## src/rtl/qpu_exu_trigger.sv

```systemverilog
// QPU time base, AWG codeword strobes and measurement feedback for the event queue.
// Optional measurement watchdog enabled by defining QPU_TRIGGER_MEAS_TIMEOUT_EN.
module qpu_exu_trigger #(
   parameter int unsigned TIME_WIDTH   = 16,
   parameter int unsigned QI_NUM       = 4,
   parameter int unsigned QI_W         = 8,
   parameter int unsigned MEAS_NUM     = 1,
   parameter int unsigned QUBIT_NUM    = 4,
   parameter int unsigned MEAS_TIMEOUT = 1023
) (
   input  logic                                   clk,
   input  logic                                   rst,
   input  logic                                   i_start,
   input  logic                                   i_stop,
   output logic                                   o_trigger,
   input  logic                                   i_clk_ena,
   output logic [TIME_WIDTH-1:0]                  o_clk,
   input  logic [QI_NUM+MEAS_NUM-1:0]             i_evq_valid,
   input  logic [QI_NUM*QI_W+MEAS_NUM*QUBIT_NUM-1:0] i_evq_data,
   output logic [QI_NUM-1:0]                      awg_o_valid,
   output logic [QI_NUM*QI_W-1:0]                 awg_o_code,
   output logic                                   meas_o_req,
   output logic [QUBIT_NUM-1:0]                   meas_o_mask,
   input  logic                                   meas_i_rsp_valid,
   input  logic [QUBIT_NUM-1:0]                   meas_i_result,
   output logic [QUBIT_NUM-1:0]                   qubit_measure_zero,
   output logic [QUBIT_NUM-1:0]                   qubit_measure_one,
   output logic [QUBIT_NUM-1:0]                   qubit_measure_equ,
`ifdef QPU_TRIGGER_MEAS_TIMEOUT_EN
   output logic                                   o_meas_timeout,
`endif
   output logic                                   o_meas_busy
);

   typedef enum logic [1:0] {StIdle, StRun, StHold} state_e;

   state_e                state_q, state_d;
   logic [TIME_WIDTH-1:0] time_q, time_d;

   always_comb begin
      state_d = state_q;
      time_d  = time_q;
      unique case (state_q)
         StIdle: if (i_start && !i_stop) begin
            state_d = StRun;
            time_d  = '0;
         end
         StRun: begin
            if (i_clk_ena) time_d = time_q + 1'b1;
            if (i_stop)          state_d = StIdle;
            else if (!i_clk_ena) state_d = StHold;
         end
         StHold: begin
            if (i_stop)         state_d = StIdle;
            else if (i_clk_ena) state_d = StRun;
         end
         default: state_d = StIdle;
      endcase
   end

   always_ff @(posedge clk) begin
      if (rst) begin
         state_q <= StIdle;
         time_q  <= '0;
      end else begin
         state_q <= state_d;
         time_q  <= time_d;
      end
   end

   assign o_trigger = (state_q != StIdle);
   assign o_clk     = time_q;

   always_ff @(posedge clk) begin
      if (rst) begin
         awg_o_valid <= '0;
         awg_o_code  <= '0;
      end else begin
         awg_o_valid <= i_evq_valid[QI_NUM-1:0];
         for (int l = 0; l < QI_NUM; l++) begin
            if (i_evq_valid[l]) awg_o_code[l*QI_W +: QI_W] <= i_evq_data[l*QI_W +: QI_W];
         end
      end
   end

   logic [QUBIT_NUM-1:0] req_mask, launch;
   logic [QUBIT_NUM-1:0] issued_q, issued_d, pending_q, pending_d, mask_q, mask_d;
   logic [QUBIT_NUM-1:0] one_q, one_d, zero_q, zero_d, equ_q, equ_d, prev_q, prev_d;
   logic                 busy_q, busy_d, req_q, req_d, rsp;
`ifdef QPU_TRIGGER_MEAS_TIMEOUT_EN
   localparam int unsigned CNT_W = $clog2(MEAS_TIMEOUT + 1);
   logic [CNT_W-1:0] cnt_q, cnt_d;
   logic             tmo_q, tmo_d;
`endif

   always_comb begin
      req_mask = '0;
      for (int m = 0; m < MEAS_NUM; m++) begin
         if (i_evq_valid[QI_NUM+m]) begin
            req_mask = req_mask | i_evq_data[QI_NUM*QI_W + m*QUBIT_NUM +: QUBIT_NUM];
         end
      end
   end

   always_comb begin
      busy_d    = busy_q;
      issued_d  = issued_q;
      pending_d = pending_q;
      req_d     = 1'b0;
      mask_d    = mask_q;
      one_d     = one_q;
      zero_d    = zero_q;
      equ_d     = equ_q;
      prev_d    = prev_q;
      rsp       = meas_i_rsp_valid && busy_q;
      launch    = pending_q | req_mask;
`ifdef QPU_TRIGGER_MEAS_TIMEOUT_EN
      tmo_d = tmo_q;
      cnt_d = (busy_q && !rsp) ? cnt_q + 1'b1 : '0;
`endif
      if (rsp) begin
         for (int q = 0; q < QUBIT_NUM; q++) begin
            if (issued_q[q]) begin
               one_d[q]  = meas_i_result[q];
               zero_d[q] = ~meas_i_result[q];
               equ_d[q]  = (meas_i_result[q] == prev_q[q]);
               prev_d[q] = meas_i_result[q];
            end
         end
         pending_d = '0;
         if (launch != '0) begin
            req_d    = 1'b1;
            mask_d   = launch;
            issued_d = launch;
         end else begin
            busy_d   = 1'b0;
            issued_d = '0;
         end
      end else if (busy_q) begin
         pending_d = pending_q | req_mask;
`ifdef QPU_TRIGGER_MEAS_TIMEOUT_EN
         if (cnt_q == CNT_W'(MEAS_TIMEOUT - 1)) begin
            busy_d    = 1'b0;
            issued_d  = '0;
            pending_d = '0;
            tmo_d     = 1'b1;
            cnt_d     = '0;
         end
`endif
      end else if (req_mask != '0) begin
         req_d    = 1'b1;
         mask_d   = req_mask;
         issued_d = req_mask;
         busy_d   = 1'b1;
      end
      // Outstanding qubits read 0 so conditional events evaluate false until the result lands.
      one_d  = one_d & ~(issued_d | pending_d);
      zero_d = zero_d & ~(issued_d | pending_d);
      equ_d  = equ_d & ~(issued_d | pending_d);
   end

   always_ff @(posedge clk) begin
      if (rst) begin
         busy_q    <= 1'b0;
         issued_q  <= '0;
         pending_q <= '0;
         req_q     <= 1'b0;
         mask_q    <= '0;
         one_q     <= '0;
         zero_q    <= '0;
         equ_q     <= '0;
         prev_q    <= '0;
      end else begin
         busy_q    <= busy_d;
         issued_q  <= issued_d;
         pending_q <= pending_d;
         req_q     <= req_d;
         mask_q    <= mask_d;
         one_q     <= one_d;
         zero_q    <= zero_d;
         equ_q     <= equ_d;
         prev_q    <= prev_d;
      end
   end

`ifdef QPU_TRIGGER_MEAS_TIMEOUT_EN
   always_ff @(posedge clk) begin
      if (rst) begin
         cnt_q <= '0;
         tmo_q <= 1'b0;
      end else begin
         cnt_q <= cnt_d;
         tmo_q <= tmo_d;
      end
   end

   assign o_meas_timeout = tmo_q;
`endif

   assign meas_o_req         = req_q;
   assign meas_o_mask        = mask_q;
   assign o_meas_busy        = busy_q;
   assign qubit_measure_one  = one_q;
   assign qubit_measure_zero = zero_q;
   assign qubit_measure_equ  = equ_q;

endmodule

```

## config.mk

```make
export PLATFORM = ihp-sg13g2
export DESIGN_NAME = qpu_exu_trigger
export DESIGN_NICKNAME = d
export VERILOG_FILES = /design/src/rtl/qpu_exu_trigger.sv
export SDC_FILE = /design/constraint.sdc
export NUM_CORES = 1
export LEC_CHECK = 0
export ABC_AREA = 1
export BUFFER_PORTS_ARGS = -buffer_cell sg13g2_buf_2
export CAP_MARGIN = 25
export CORE_MARGIN = 24
export CORE_UTILIZATION = 51
export CTS_CLUSTER_DIAMETER = 200
export CTS_CLUSTER_SIZE = 6
export DETAILED_ROUTE_END_ITERATION = 16
export GPL_TIMING_DRIVEN = 0
export PLACE_DENSITY = 0.81
export SLEW_MARGIN = 10
export SYNTH_ARGS = -nofsm -noshare
export SYNTH_HDL_FRONTEND = slang
export SYNTH_SLANG_ARGS = --single-unit
```

## constraint.sdc

```tcl
create_clock -name clk -period 1.9 [get_ports clk]
set_input_delay 0.19 -clock clk [delete_from_list [all_inputs] [get_ports clk]]
set_output_delay 0.19 -clock clk [all_outputs]
set_load 0.03 [all_outputs]
```

## Yosys cells after proc, flatten, opt, wreduce, memory -nomap -nowiden

Index checks and enable logic that the tools add are counted.

- ROM bits: 0
- Bits in writable memories: 0
- Bits in latches: 0
- Memories: 0
- Output and inout port bits: 71
- Register bits after elaboration: 84

- Multipliers: 0
- Equality and inequality tests: 13
- Reductions and logical operators: 16
- Muxes and demuxes: 42
- Divide/modulo/power cells: 0
- Shifts and indexed selects: 0
- Bitwise gates (word level): 10
- Order comparisons: 0
- Add/sub/neg operators: 1

Operator list:

| cell | count |
|---|---|
| 4-bit 2-to-1 mux | 14 |
| 16-bit 2-to-1 mux | 2 |
| 16-bit one-hot mux with 2 select lines | 1 |
| 1-bit 2-to-1 mux | 19 |
| 16-bit by 1-bit adder with 16-bit output (second input constant) | 1 |
| 4-bit bitwise AND | 3 |
| 2-bit 2-to-1 mux | 5 |
| 3-bit AND reduction | 3 |
| 4-bit bitwise OR | 2 |
| 2-bit AND reduction | 4 |
| 4-bit nonzero test | 2 |
| 2-bit != test (second input constant) | 3 |
| 3-bit != test (second input constant) | 2 |
| 2-bit one-hot mux with 3 select lines | 1 |
| 2-bit nonzero test | 3 |
| 1-bit == test | 4 |
| 2-bit by 1-bit != test with 1-bit output (second input constant) | 2 |
| 1-bit inverter | 4 |
| 4-bit inverter | 1 |
| 2-bit by 1-bit == test with 1-bit output (second input constant) | 1 |
| 2-bit == test (second input constant) | 1 |
| 1-bit logical AND | 2 |
| 2-bit logical NOT | 1 |
| 1-bit logical NOT | 1 |

## Depth between registers and ports, before layout

Gate-level depths: netlist of run 1.

- Depth after elaboration: 8
- Gate-level depth with buffers: 9
- Gate-level depth less buffers: 9

## Worst setup path before layout of run 1

Ideal clock, no wire load.

- Path kind: reg2reg
- From: reg time_q[0], in the netlist o_clk[0]
- To: reg time_q[9], in the netlist o_clk[9]
- Arrival time: 1.004 ns
- Library setup time: 0.118 ns
- Required time: 1.782 ns
- Buffers on the path: 0
- Setup slack: 0.778 ns
- Stages on the path, launching flop included: 9
- Cell sequence: dfrbpq_1 > nand3_1 > nand2b_2 > nor2b_2 > nand3_1 > nor3_2 > nand2b_2 > nand2_1 > nor2_1

- Longest elaborated chain between the ends: 3

RTL lines:

| what | RTL line | source |
|---|---|---|
| start: declaration | 38 | `logic [TIME_WIDTH-1:0] time_q, time_d;` |
| start signal: assignment | 67 | `time_q <= time_d;` |
| 16-bit by 1-bit adder with 16-bit output | 49 | `if (i_clk_ena) time_d = time_q + 1'b1;` |
| 16-bit 2-to-1 mux | 49 |  |
| 16-bit one-hot mux with 2 select lines | 43 | `unique case (state_q)` |

Every way passes these cells. The select of a mux whose other input is x is not followed.
A chain may end at the register's enable or synchronous reset.

## Worst setup path after layout of run 1

- From: reg busy_q, in the netlist o_meas_busy
- To: reg one_q[1], in the netlist qubit_measure_one[1]

- Longest elaborated chain between the ends: 5

RTL lines:

| what | RTL line | source |
|---|---|---|
| start: declaration | 89 | `logic busy_q, busy_d, req_q, req_d, rsp;` |
| start signal: assignment | 174 | `busy_q <= busy_d;` |
| 4-bit 2-to-1 mux / 1-bit logical AND (equally long branches) | 139, 115 |  |
| 4-bit 2-to-1 mux | 121 | `if (rsp) begin` |
| 4-bit bitwise OR | 157 | `one_d = one_d & ~(issued_d \| pending_d);` |
| 4-bit inverter | 157 |  |
| 4-bit bitwise AND (*) | 157 |  |
| end signal: assignment | 179 | `one_q <= one_d;` |
| end: declaration | 88 | `logic [QUBIT_NUM-1:0] one_q, one_d, zero_q, zero_d, equ_q, equ_d, prev_q, prev_d;` |

Every way passes the cells marked *; elsewhere a longest branch is shown, timed or not.

==> out/results.md, run 1 <==
• **final antenna diode count** 0
• **worst hold margin** 0.0234 ns
• **top achievable clock speed** 806 MHz
• **Highest Signal Layer** Metal4
• **max-slew violation count** 0
• **vias in the first global route** 3607
• **Distinct cells, synth** 26
• **WL final** 15500 um
• **net switching power figure** 0.731 mW
• **cts bufs inserted** 17
• **Yosys Warn Count** 1
• **largest fanout on the critical path** 8
• **DR iter-0 viols** 150
• **total buffers and inverters traversed by the critical path** 4
• **Clock Sinks** 84
• **# hold bufs at CTS** 0
• **total of buffers placed on input and output ports** 116
• **Slew Limit Headroom** 0.911
• **register bit total from synthesis** 84
• **post-synth design cell area** 6930 sq um
• **share of the yosys chip area belonging to registers** 0.594
• **Worst EP required** 2.09 ns
• **final cell utilization of the core** 0.701
• **maximum clock insertion buffer count** 2
• **area added between synthesis and finish** 33.3%
• **number of design rule violations left after detail routing** 0
• **area post-placement** 8670 sq um
• **final count of hold timing violations** 0
• **total of fill cells in the finished design** 648
• **part of the power in the clock network** 0.281
• **share of cells above drive strength 1** 0.219
• **unrepaired setup endpoints after global routing** no
• **maximum number of pins on one net before global-route repair** 17
• **count of placed standard cells in the final layout, fillers left out** 675
• **number of violations of the max-capacitance limit** 0
• **Floorplan Core Area** 13200 sq um
• **critical path launch point type** flip-flop
• **Pwr Density** 432 nW/um^2
• **result of the run** finished, violations left
• **Routed Antenna Nets** 0
• **Routed Metal2 length** 8470 um
• **number of H-tree levels** 4
• **first-pass GRT wire length** 23900 um
• **Worst path max stage delay** 0.22 ns
• **number of well taps** 0
• **violations in the final reports** fanout limit
• **detailed-router iteration count before antenna repair** 4
• **clock tree from TritonCTS** done
• **post-CTS sizing** 0
• **CP delay by family, top** simple AND/OR/NAND/NOR gates
• **post-CTS setup-driven buffer insertion count** 0
• **sequential share of power** 0.629
• **IR Drop Worst-Case VDD** 5.68 mV
• **worst path cell trace** nand2_2 > buf_1 > inv_2 > nand2_1 > inv_1 > nand2_1 > inv_1 > a21oi_1 > nor3_1
• **post-route total power** 3.98 mW
• **DR vias** 3443
• **pin slew with the least headroom to its limit** 0.223 ns
• **most frequent standard cell in the layout excluding fill and tap cells** sg13g2_buf_2
• **number of top-level pins** 122
• **number of antenna violations at the first check in global routing** 0
• **routed length on Metal4** 261 um
• **Place WS** 0.531 ns
• **top library cells by usage in the layout, fill and taps aside** 119 x sg13g2_buf_2, 84 x sg13g2_dfrbpq_1, 84 x sg13g2_tiehi
• **final worst-path cycle share** 0.653
• **total negative slack for setup checks** 0 ns
• **Vert. Die Dim** 165 um
• **# placed instances** 640
• **clock input transition at the sequential cells of the worst setup and hold paths** 0.04 ns
• **Final nets** 716
• **final worst clock skew** 0.00572 ns
• **Final Worst Setup Slack** 0.659 ns
• **post-route cell area** 9230 sq um
• **placed wire-length estimate** 12700 um
• **Data arrival, critical path** 1.43 ns
• **internal power of the cells** 3.25 mW
• **root buffer cell** sg13g2_buf_4
• **global router's overall resource usage** 0.0789
• **share of total power in combinational logic** 0.090
• **Sw Share** 0.183
• **sum of Metal3 wire segment lengths after detailed routing** 6770 um
• **kind of critical path** flip-flop to flip-flop
• **number of standard-cell rows in the floorplan** 30
• **final worst path period need** 1.24 ns
• **mean routed wirelength per cell** 23.0 um
• **Initial Util** 0.526
• **Syn Inst Count** 428
• **routed via count divided by cell count** 5.10
• **number of max-fanout violations in the final report** 1
• **final global-route overflow total** 0
• **Leakage** 297 nW
• **highest-delay cell along the critical path** sg13g2_dfrbpq_1
• **die extent in x** 165 um
• **Final Setup Violations** 0
• **Skew-Pair Late Insertion Delay** 0.33 ns
• **type of the worst min-delay path** input port to flip-flop
• **Final GP Congestion** 0.576
• **mean instance size in the synthesized netlist** 16.2 sq um
• **Die Area** 27100 sq um
• **Critical Path Sink Type** flip-flop
## power by group through the flow
stage | Combinational (mW) | Sequential [mW] | Clock (mW)
2_1_floorplan | 0.144 | 2.59 | 0
3_3_place_gp | 0.327 | 2.53 | 0
3_5_place_dp | 0.345 | 2.53 | 0
4_1_cts | 0.346 | 2.51 | 1.14
6_report | 0.357 | 2.51 | 1.12
5_1_grt | 0.394 | 2.51 | 1.22
## path summary, 6_finish.rpt
| path | slack (ns) | depth (start not counted) | startpoint | end |
|---|---|---|---|---|
| worst max-delay path | 0.66 | 9 | o_meas_busy | qubit_measure_one[1] |
| worst min register to register | 0.30 | 2 | qubit_measure_equ[3] | qubit_measure_equ[3] |
| worst min-delay path | 0.02 | 3 | i_evq_data[27] | awg_o_code[27] |
| worst max register to register | 0.66 | 9 | o_meas_busy | qubit_measure_one[1] |
## cell type report
cell class              count  area, sq um  share of cell area
plain buffers              16          122              0.0132
clock buffers              17          392              0.0425
clock inverters            12         65.3             0.00708
inverters                  64          350              0.0379
multi-input cells         263         2330               0.253
flip-flops and latches     84         4120               0.446
tie cells                  84          610              0.0661
repair buffers            135         1240               0.135
## per-layer routing
| metal | GRT usage | vias up |
|---|---|---|
| Metal1 | - | 1861 |
| Metal2 | 0.200 | 1520 |
| Metal3 | 0.123 | 62 |
| Metal4 | 0.00135 | 0 |
| Metal5 | 0 | - |
## logic make-up after synthesis
| family | share of synthesized area |
|---|---|
| simple gates | 0.184 |
| compound gates | 0.144 |
| flops | 0.594 |
| buf+inv | 0.0681 |
| xor+xnor | 0.00838 |
| other cells | 0.00105 |
## flip-flops by register name (all words and copies together) (netlist names)
signal and flops:
awg_o_code 32, o_clk 16, awg_o_valid 4, issued_q 4, meas_o_mask 4, pending_q 4, prev_q 4, qubit_measure_equ 4
qubit_measure_one 4, qubit_measure_zero 4, state_q 2, meas_o_req 1, o_meas_busy 1
## synthesized netlist by cell type
cell type | n | share of area
sg13g2_nor2b_2 | 1 | 0.0018
sg13g2_inv_1 | 63 | 0.050
sg13g2_tiehi | 1 | 0.0010
sg13g2_nor3_2 | 3 | 0.0071
sg13g2_or2_1 | 1 | 0.0013
sg13g2_buf_2 | 3 | 0.0039
sg13g2_nand2b_1 | 7 | 0.0092
sg13g2_dfrbpq_1 | 84 | 0.59
sg13g2_a22oi_1 | 4 | 0.0063
sg13g2_nand2_2 | 4 | 0.0063
sg13g2_nor3_1 | 18 | 0.024
sg13g2_o21ai_1 | 49 | 0.064
sg13g2_buf_1 | 13 | 0.014
sg13g2_nand2b_2 | 2 | 0.0042
sg13g2_nor4_2 | 1 | 0.0031
sg13g2_xnor2_1 | 4 | 0.0084
sg13g2_a21oi_1 | 53 | 0.069
sg13g2_a221oi_1 | 1 | 0.0021
sg13g2_nor2_1 | 35 | 0.037
sg13g2_nand4_1 | 3 | 0.0047
sg13g2_inv_2 | 1 | 0.0010
sg13g2_nand3_1 | 15 | 0.020
sg13g2_nand2_1 | 50 | 0.052
sg13g2_nor2b_1 | 10 | 0.013
sg13g2_and2_1 | 1 | 0.0013
sg13g2_a21o_1 | 1 | 0.0018
## worst reg2reg max path, stage delays in order, from the launching register on
cell and delay (ns):
sg13g2_dfrbpq_1 0.22, sg13g2_nand2_2 0.08, sg13g2_buf_1 0.16, sg13g2_inv_2 0.11
sg13g2_nand2_1 0.16, sg13g2_inv_1 0.08, sg13g2_nand2_1 0.10, sg13g2_inv_1 0.05
sg13g2_a21oi_1 0.04, sg13g2_nor3_1 0.11
Power figures use the tool's default switching activity.
==> run 2: changes to the inputs <==
--- a/config.mk
+++ b/config.mk
@@ -9,12 +9,12 @@
 export BUFFER_PORTS_ARGS = -buffer_cell sg13g2_buf_2
 export CAP_MARGIN = 25
 export CORE_MARGIN = 24
-export CORE_UTILIZATION = 51
+export CORE_UTILIZATION = 47
 export CTS_CLUSTER_DIAMETER = 200
 export CTS_CLUSTER_SIZE = 6
 export DETAILED_ROUTE_END_ITERATION = 16
 export GPL_TIMING_DRIVEN = 0
-export PLACE_DENSITY = 0.81
+export PLACE_DENSITY = 0.79
 export SLEW_MARGIN = 10
 export SYNTH_ARGS = -nofsm -noshare
 export SYNTH_HDL_FRONTEND = slang
==> constraint.sdc (replaced) <==
create_clock -name clk -period 1.09 [get_ports clk]
set_input_delay 0.109 -clock clk [delete_from_list [all_inputs] [get_ports clk]]
set_output_delay 0.109 -clock clk [all_outputs]
set_load 0.03 [all_outputs]
==> run 2 against run 1 <==
  * The run ends with fanout limit, setup timing unresolved
  * Hold slack worse by 0.0054 ns
  * Sequential power increased by 75%
  * Clock power rose by 75%
  * Total power increased by 77%
  * Routed wire length is 17% higher
  * Clock-buffer cell count unchanged
  * Critical endpoint is now o_clk[10]
==> out/results.md, run 2 (synthesis results as in run 1) <==
• **result of the run** finished, violations left
• **violations in the final reports** fanout limit, setup timing
• **cell depth of the worst min-delay path** 3
• **IR Drop Worst-Case VDD** 17.7 mV
• **post-route cell area** 10000 sq um
• **register with the most flip-flops** awg_o_code
• **Skew-Pair Late Insertion Delay** 0.33 ns
• **vias in the first global route** 3801
• **number of violations of the max-capacitance limit** 0
• **unrepaired setup endpoints after global routing** yes
• **number of max-fanout violations in the final report** 1
• **mean routed wirelength per cell** 24.8 um
• **DR vias** 3900
• **worst hold margin** 0.0180 ns
• **Final nets** 772
• **Hold Path Sink** prev_q[1]
• **worst path cell trace** nand3_1 > nand2b_2 > nor2b_2 > nand3_1 > buf_4 > nor3_2 > nand2b_2 > a21oi_2
• **worst min-delay path startpoint** meas_i_result[1]
• **final worst path period need** 1.14 ns
• **reg2reg setup slack** -0.05 ns
• **Die Area** 28700 sq um
• **clock tree from TritonCTS** done
• **root buffer cell** sg13g2_buf_4
• **number of H-tree levels** 4
• **final antenna diode count** 0
• **RR Startpoint** o_clk[1]
• **total of fill cells in the finished design** 611
• **Final Setup Violations** 4
• **final worst-path cycle share** 1.04
• **Data arrival, critical path** 1.34 ns
• **Routed Metal2 length** 9410 um
• **largest fanout on the critical path** 3
• **kind of critical path** flip-flop to flip-flop
• **max reg flops** 32
• **type of the worst min-delay path** input port to flip-flop
• **critical path launch point type** flip-flop
• **sum of Metal3 wire segment lengths after detailed routing** 7800 um
• **pin slew with the least headroom to its limit** 0.225 ns
• **Initial Util** 0.489
• **Highest Signal Layer** Metal4
• **Clock Sinks** 84
• **Worst EP required** 1.30 ns
• **Leakage** 337 nW
• **routed via count divided by cell count** 5.34
• **top library cells by usage in the layout, fill and taps aside** 122 x sg13g2_buf_2, 84 x sg13g2_tiehi, 73 x sg13g2_inv_1, 73 x sg13g2_dfrbpq_1, 52 x sg13g2_a21oi_1
• **Pwr Density** 704 nW/um^2
• **Worst path max stage delay** 0.20 ns
• **number of standard-cell rows in the floorplan** 31
• **total of buffers placed on input and output ports** 116
• **number of well taps** 0
• **Reg2Reg Capture Point** o_clk[10]
• **placed wire-length estimate** 12900 um
• **Slew Limit Headroom** 0.910
• **final cell utilization of the core** 0.708
• **final worst clock skew** 0.00422 ns
• **highest-delay cell along the critical path** sg13g2_dfrbpq_2
• **maximum number of pins on one net before global-route repair** 17
• **Floorplan Core Area** 14200 sq um
• **final count of hold timing violations** 0
• **Vert. Die Dim** 169 um
• **most frequent standard cell in the layout excluding fill and tap cells** sg13g2_buf_2
• **first-pass GRT wire length** 27300 um
• **number of cells on the worst reg-to-reg path** 8
• **Final GP Congestion** 0.581
• **share of cells above drive strength 1** 0.254
• **cts bufs inserted** 17
• **count of placed standard cells in the final layout, fillers left out** 731
• **max-slew violation count** 0
• **footprint of the multi-input gates** 2410 sq um
• **footprint of the flip-flops and latches** 4140 sq um
• **number of top-level pins** 122
• **WL final** 18100 um
• **routed length on Metal4** 921 um
• **top achievable clock speed** 879 MHz
• **die extent in x** 169 um
• **Critical Path Sink Type** flip-flop
• **Routed Antenna Nets** 0
• **detailed-router iteration count before antenna repair** 4
• **number of antenna violations at the first check in global routing** 0
• **clock input transition at the sequential cells of the worst setup and hold paths** 0.04 ns
• **area added between synthesis and finish** 44.9%
• **global router's overall resource usage** 0.0850
• **number of design rule violations left after detail routing** 0
• **Final Worst Setup Slack** -0.0472 ns
• **area post-placement** 8680 sq um
• **maximum clock insertion buffer count** 2
• **# placed instances** 640
• **final global-route overflow total** 0
• **DR iter-0 viols** 278
• **total negative slack for setup checks** -0.155 ns
==> run 2: layout make-up <==
cell class / count / share of cell area
multi-input cells: 263 / 0.240
clock inverters: 12 / 0.00651
flip-flops and latches: 84 / 0.412
plain buffers: 16 / 0.0121
repair buffers: 191 / 0.194
tie cells: 84 / 0.0607
inverters: 64 / 0.0360
clock buffers: 17 / 0.0390
==> run 2: through the flow <==
step / power, mW / worst slack [ns]
floorplan: 4.76 / 0.0383
global placement: 4.98 / 0.00409
detailed placement: 5.01 / -0.262
CTS: 7.06 / -0.0379
global route: 7.29 / -0.0808
finish: 7.06 / -0.0472
==> run 2: how the worst max path moves through the flow <==
stage / cells after the start / to / from
detailed placement: 8 / awg_o_code[1] / rst
global route: 7 / o_clk[15] / o_clk[2]
floorplan: 8 / qubit_measure_one[0] / o_meas_busy
finish: 8 / o_clk[10] / o_clk[1]
CTS: 8 / o_clk[8] / o_clk[2]
global placement: 8 / qubit_measure_one[0] / o_meas_busy
==> run 2: timing repair <==
item | in CTS | in global routing
hold endpoints to repair | 36 | 1
resized for setup | 19 | 18
setup buffers | 16 | 11
hold buffers | 35 | 1
pin swaps | 8 | 9
endpoints found under the setup margin | 22 | 35
cloned | 0 | 0
==> run 2: worst max-delay path: cells and delay by family, from the launching register on <==
| family | cells | cell delay, ns |
|---|---|---|
| compound gates | 1 | 0.07 |
| simple gates | 6 | 0.64 |
| flops | 1 | 0.20 |
| buf+inv | 1 | 0.10 |
==> run 2: metal layers <==
layer,vias to the layer above,GRT usage
Metal4,0,0
Metal2,1768,0.222
Metal3,160,0.129
Metal1,1972,-
Metal5,-,0
==> run 2: report_power, final <==
part	total [mW]	internal, mW	switching [mW]
Clock	1.96	1.14	0.825
Sequential	4.38	4.32	0.0522
Combinational	0.723	0.277	0.447
==> run 3: changes to the inputs <==
--- a/config.mk
+++ b/config.mk
@@ -8,8 +8,10 @@
 export ABC_AREA = 1
 export BUFFER_PORTS_ARGS = -buffer_cell sg13g2_buf_2
 export CAP_MARGIN = 25
+export CELL_PAD_IN_SITES_DETAIL_PLACEMENT = 0
+export CELL_PAD_IN_SITES_GLOBAL_PLACEMENT = 1
 export CORE_MARGIN = 24
-export CORE_UTILIZATION = 47
+export CORE_UTILIZATION = 37
 export CTS_CLUSTER_DIAMETER = 200
 export CTS_CLUSTER_SIZE = 6
 export DETAILED_ROUTE_END_ITERATION = 16
==> run 3 against run 2 <==
  * The flow still finishes with violations (fanout limit, setup timing)
  * Register-to-register slack gained 0.04 ns
  * Final area shrank 1.4%
  * Worst setup slack gained 0.040 ns
  * Sequential power is essentially flat
  * Total power shrank 0.26%
  * Maximum frequency grew 3.6%
  * Largest cell class unchanged
==> out/results.md, run 3 (synthesis results as in run 1) <==
• **maximum clock insertion buffer count** 2
• **first-pass GRT wire length** 25200 um
• **Slew Limit Headroom** 0.902
• **type of the worst min-delay path** input port to flip-flop
• **vias in the first global route** 3758
• **Final GP Congestion** 0.566
• **number of violations of the max-capacitance limit** 0
• **Pwr Density** 712 nW/um^2
• **kind of critical path** flip-flop to flip-flop
• **top library cells by usage in the layout, fill and taps aside** 120 x sg13g2_buf_2, 84 x sg13g2_tiehi, 74 x sg13g2_dfrbpq_1
• **die extent in x** 185 um
• **number of design rule violations left after detail routing** 0
• **total buffers and inverters traversed by the critical path** 1
• **Final nets** 755
• **Critical Path Sink Type** flip-flop
• **violations in the final reports** fanout limit, setup timing
• **clock input transition at the sequential cells of the worst setup and hold paths** 0.04 ns
• **number of H-tree levels** 4
• **final count of hold timing violations** 0
• **total of buffers placed on input and output ports** 116
• **Floorplan Core Area** 18100 sq um
• **critical path launch point type** flip-flop
• **CP delay by family, top** simple AND/OR/NAND/NOR gates
• **Clock Sinks** 84
• **count of placed standard cells in the final layout, fillers left out** 714
• **global router's overall resource usage** 0.0659
• **Final Setup Violations** 2
• **maximum number of pins on one net before global-route repair** 17
• **register with the most flip-flops** awg_o_code
• **Place WS** -0.214 ns
• **DR vias** 3565
• **routed via count divided by cell count** 4.99
• **placed wire-length estimate** 12600 um
• **pin slew with the least headroom to its limit** 0.247 ns
• **Initial Util** 0.383
• **detailed-router iteration count before antenna repair** 4
• **cts bufs inserted** 17
• **Skew-Pair Late Insertion Delay** 0.33 ns
• **Worst EP required** 1.31 ns
• **IR Drop Worst-Case VDD** 6.71 mV
• **Vert. Die Dim** 185 um
• **unrepaired setup endpoints after global routing** yes
• **max reg flops** 32
• **final global-route overflow total** 0
• **root buffer cell** sg13g2_buf_4
• **mean routed wirelength per cell** 23.0 um
• **final worst clock skew** 0.00425 ns
• **total of fill cells in the finished design** 1024
• **number of well taps** 0
• **final antenna diode count** 0
• **WL final** 16400 um
• **DR iter-0 viols** 130
• **number of antenna violations at the first check in global routing** 0
• **final worst-path cycle share** 1.01
• **# placed instances** 640
• **Worst path max stage delay** 0.21 ns
• **highest-delay cell along the critical path** sg13g2_dfrbpq_2
• **Die Area** 34200 sq um
• **max-slew violation count** 0
• **Routed Antenna Nets** 0
• **clock tree from TritonCTS** done
• **Data arrival, critical path** 1.32 ns
• **share of cells above drive strength 1** 0.252
• **largest fanout on the critical path** 5
• **total negative slack for setup checks** -0.0138 ns
• **post-route total power** 7.05 mW
• **result of the run** finished, violations left
• **top achievable clock speed** 911 MHz
• **final worst path period need** 1.10 ns
• **number of standard-cell rows in the floorplan** 35
• **final cell utilization of the core** 0.547
• **Final Worst Setup Slack** -0.00750 ns
• **number of max-fanout violations in the final report** 1
• **most frequent standard cell in the layout excluding fill and tap cells** sg13g2_buf_2
• **area added between synthesis and finish** 42.9%
• **worst path cell trace** nand3_1 > nand2b_2 > nor2b_2 > nand3_1 > buf_4 > nor3_2 > nand2b_2 > nand2_2 > nor2_2
• **Leakage** 566 nW
• **number of top-level pins** 122
run 3: final cells by class:
cell class	instances	area (sq um)	share of cell area
Buffer	16	122	0.0123
Multi-Input combinational cell	263	2400	0.242
Clock buffer	17	392	0.0396
Clock inverter	12	65.3	0.00660
Inverter	64	361	0.0365
Sequential cell	84	4130	0.418
Timing Repair Buffer	174	1820	0.184
Tie cell	84	610	0.0616
run 3: tightest hold or removal path: cells and delay by family:
family / cells / cell delay, ns
simple gates: 1 / 0.09
buf+inv: 1 / 0.06
compound gates: 1 / 0.06
run 3: per-stage QoR:
| step | hold WS (ns) | instance area (sq um) |
|---|---|---|
| after floorplan | 0.208 | 7530 |
| after global placement | 0.273 | 8590 |
| after detailed placement | 0.279 | 8680 |
| after CTS | 0.000818 | 9790 |
| after global routing | 0.0141 | 9890 |
| final | 0.0196 | 9890 |
run 3: what timing repair did:
item	CTS	global route
setup buffers	6	3
endpoints found under the hold margin	36	1
hold buffers	35	1
setup endpoints to repair	21	23
gates resized for setup	10	21
pin swaps	5	8
gates cloned	0	0
run 3: power by group:
group / total (mW) / switching (mW) / internal (mW)
Combinational: 0.705 / 0.429 / 0.275
Clock: 1.97 / 0.831 / 1.14
Sequential: 4.37 / 0.0465 / 4.32
run 3: worst paths after layout:
check	from	end	slack, ns	cells past startpoint
max	o_clk[1]	o_clk[9]	-0.008	9
min	i_clk_ena	state_q[1]	0.02	3
max reg2reg	o_clk[1]	o_clk[9]	-0.008	9
min reg2reg	qubit_measure_equ[3]	qubit_measure_equ[3]	0.30	2
run 3: layer usage:
layer,global-route usage,wire (um),vias up
Metal2,0.155,8420,1561
Metal4,0,325,0
Metal5,0,0,-
Metal3,0.113,7680,62
Metal1,-,-,1942
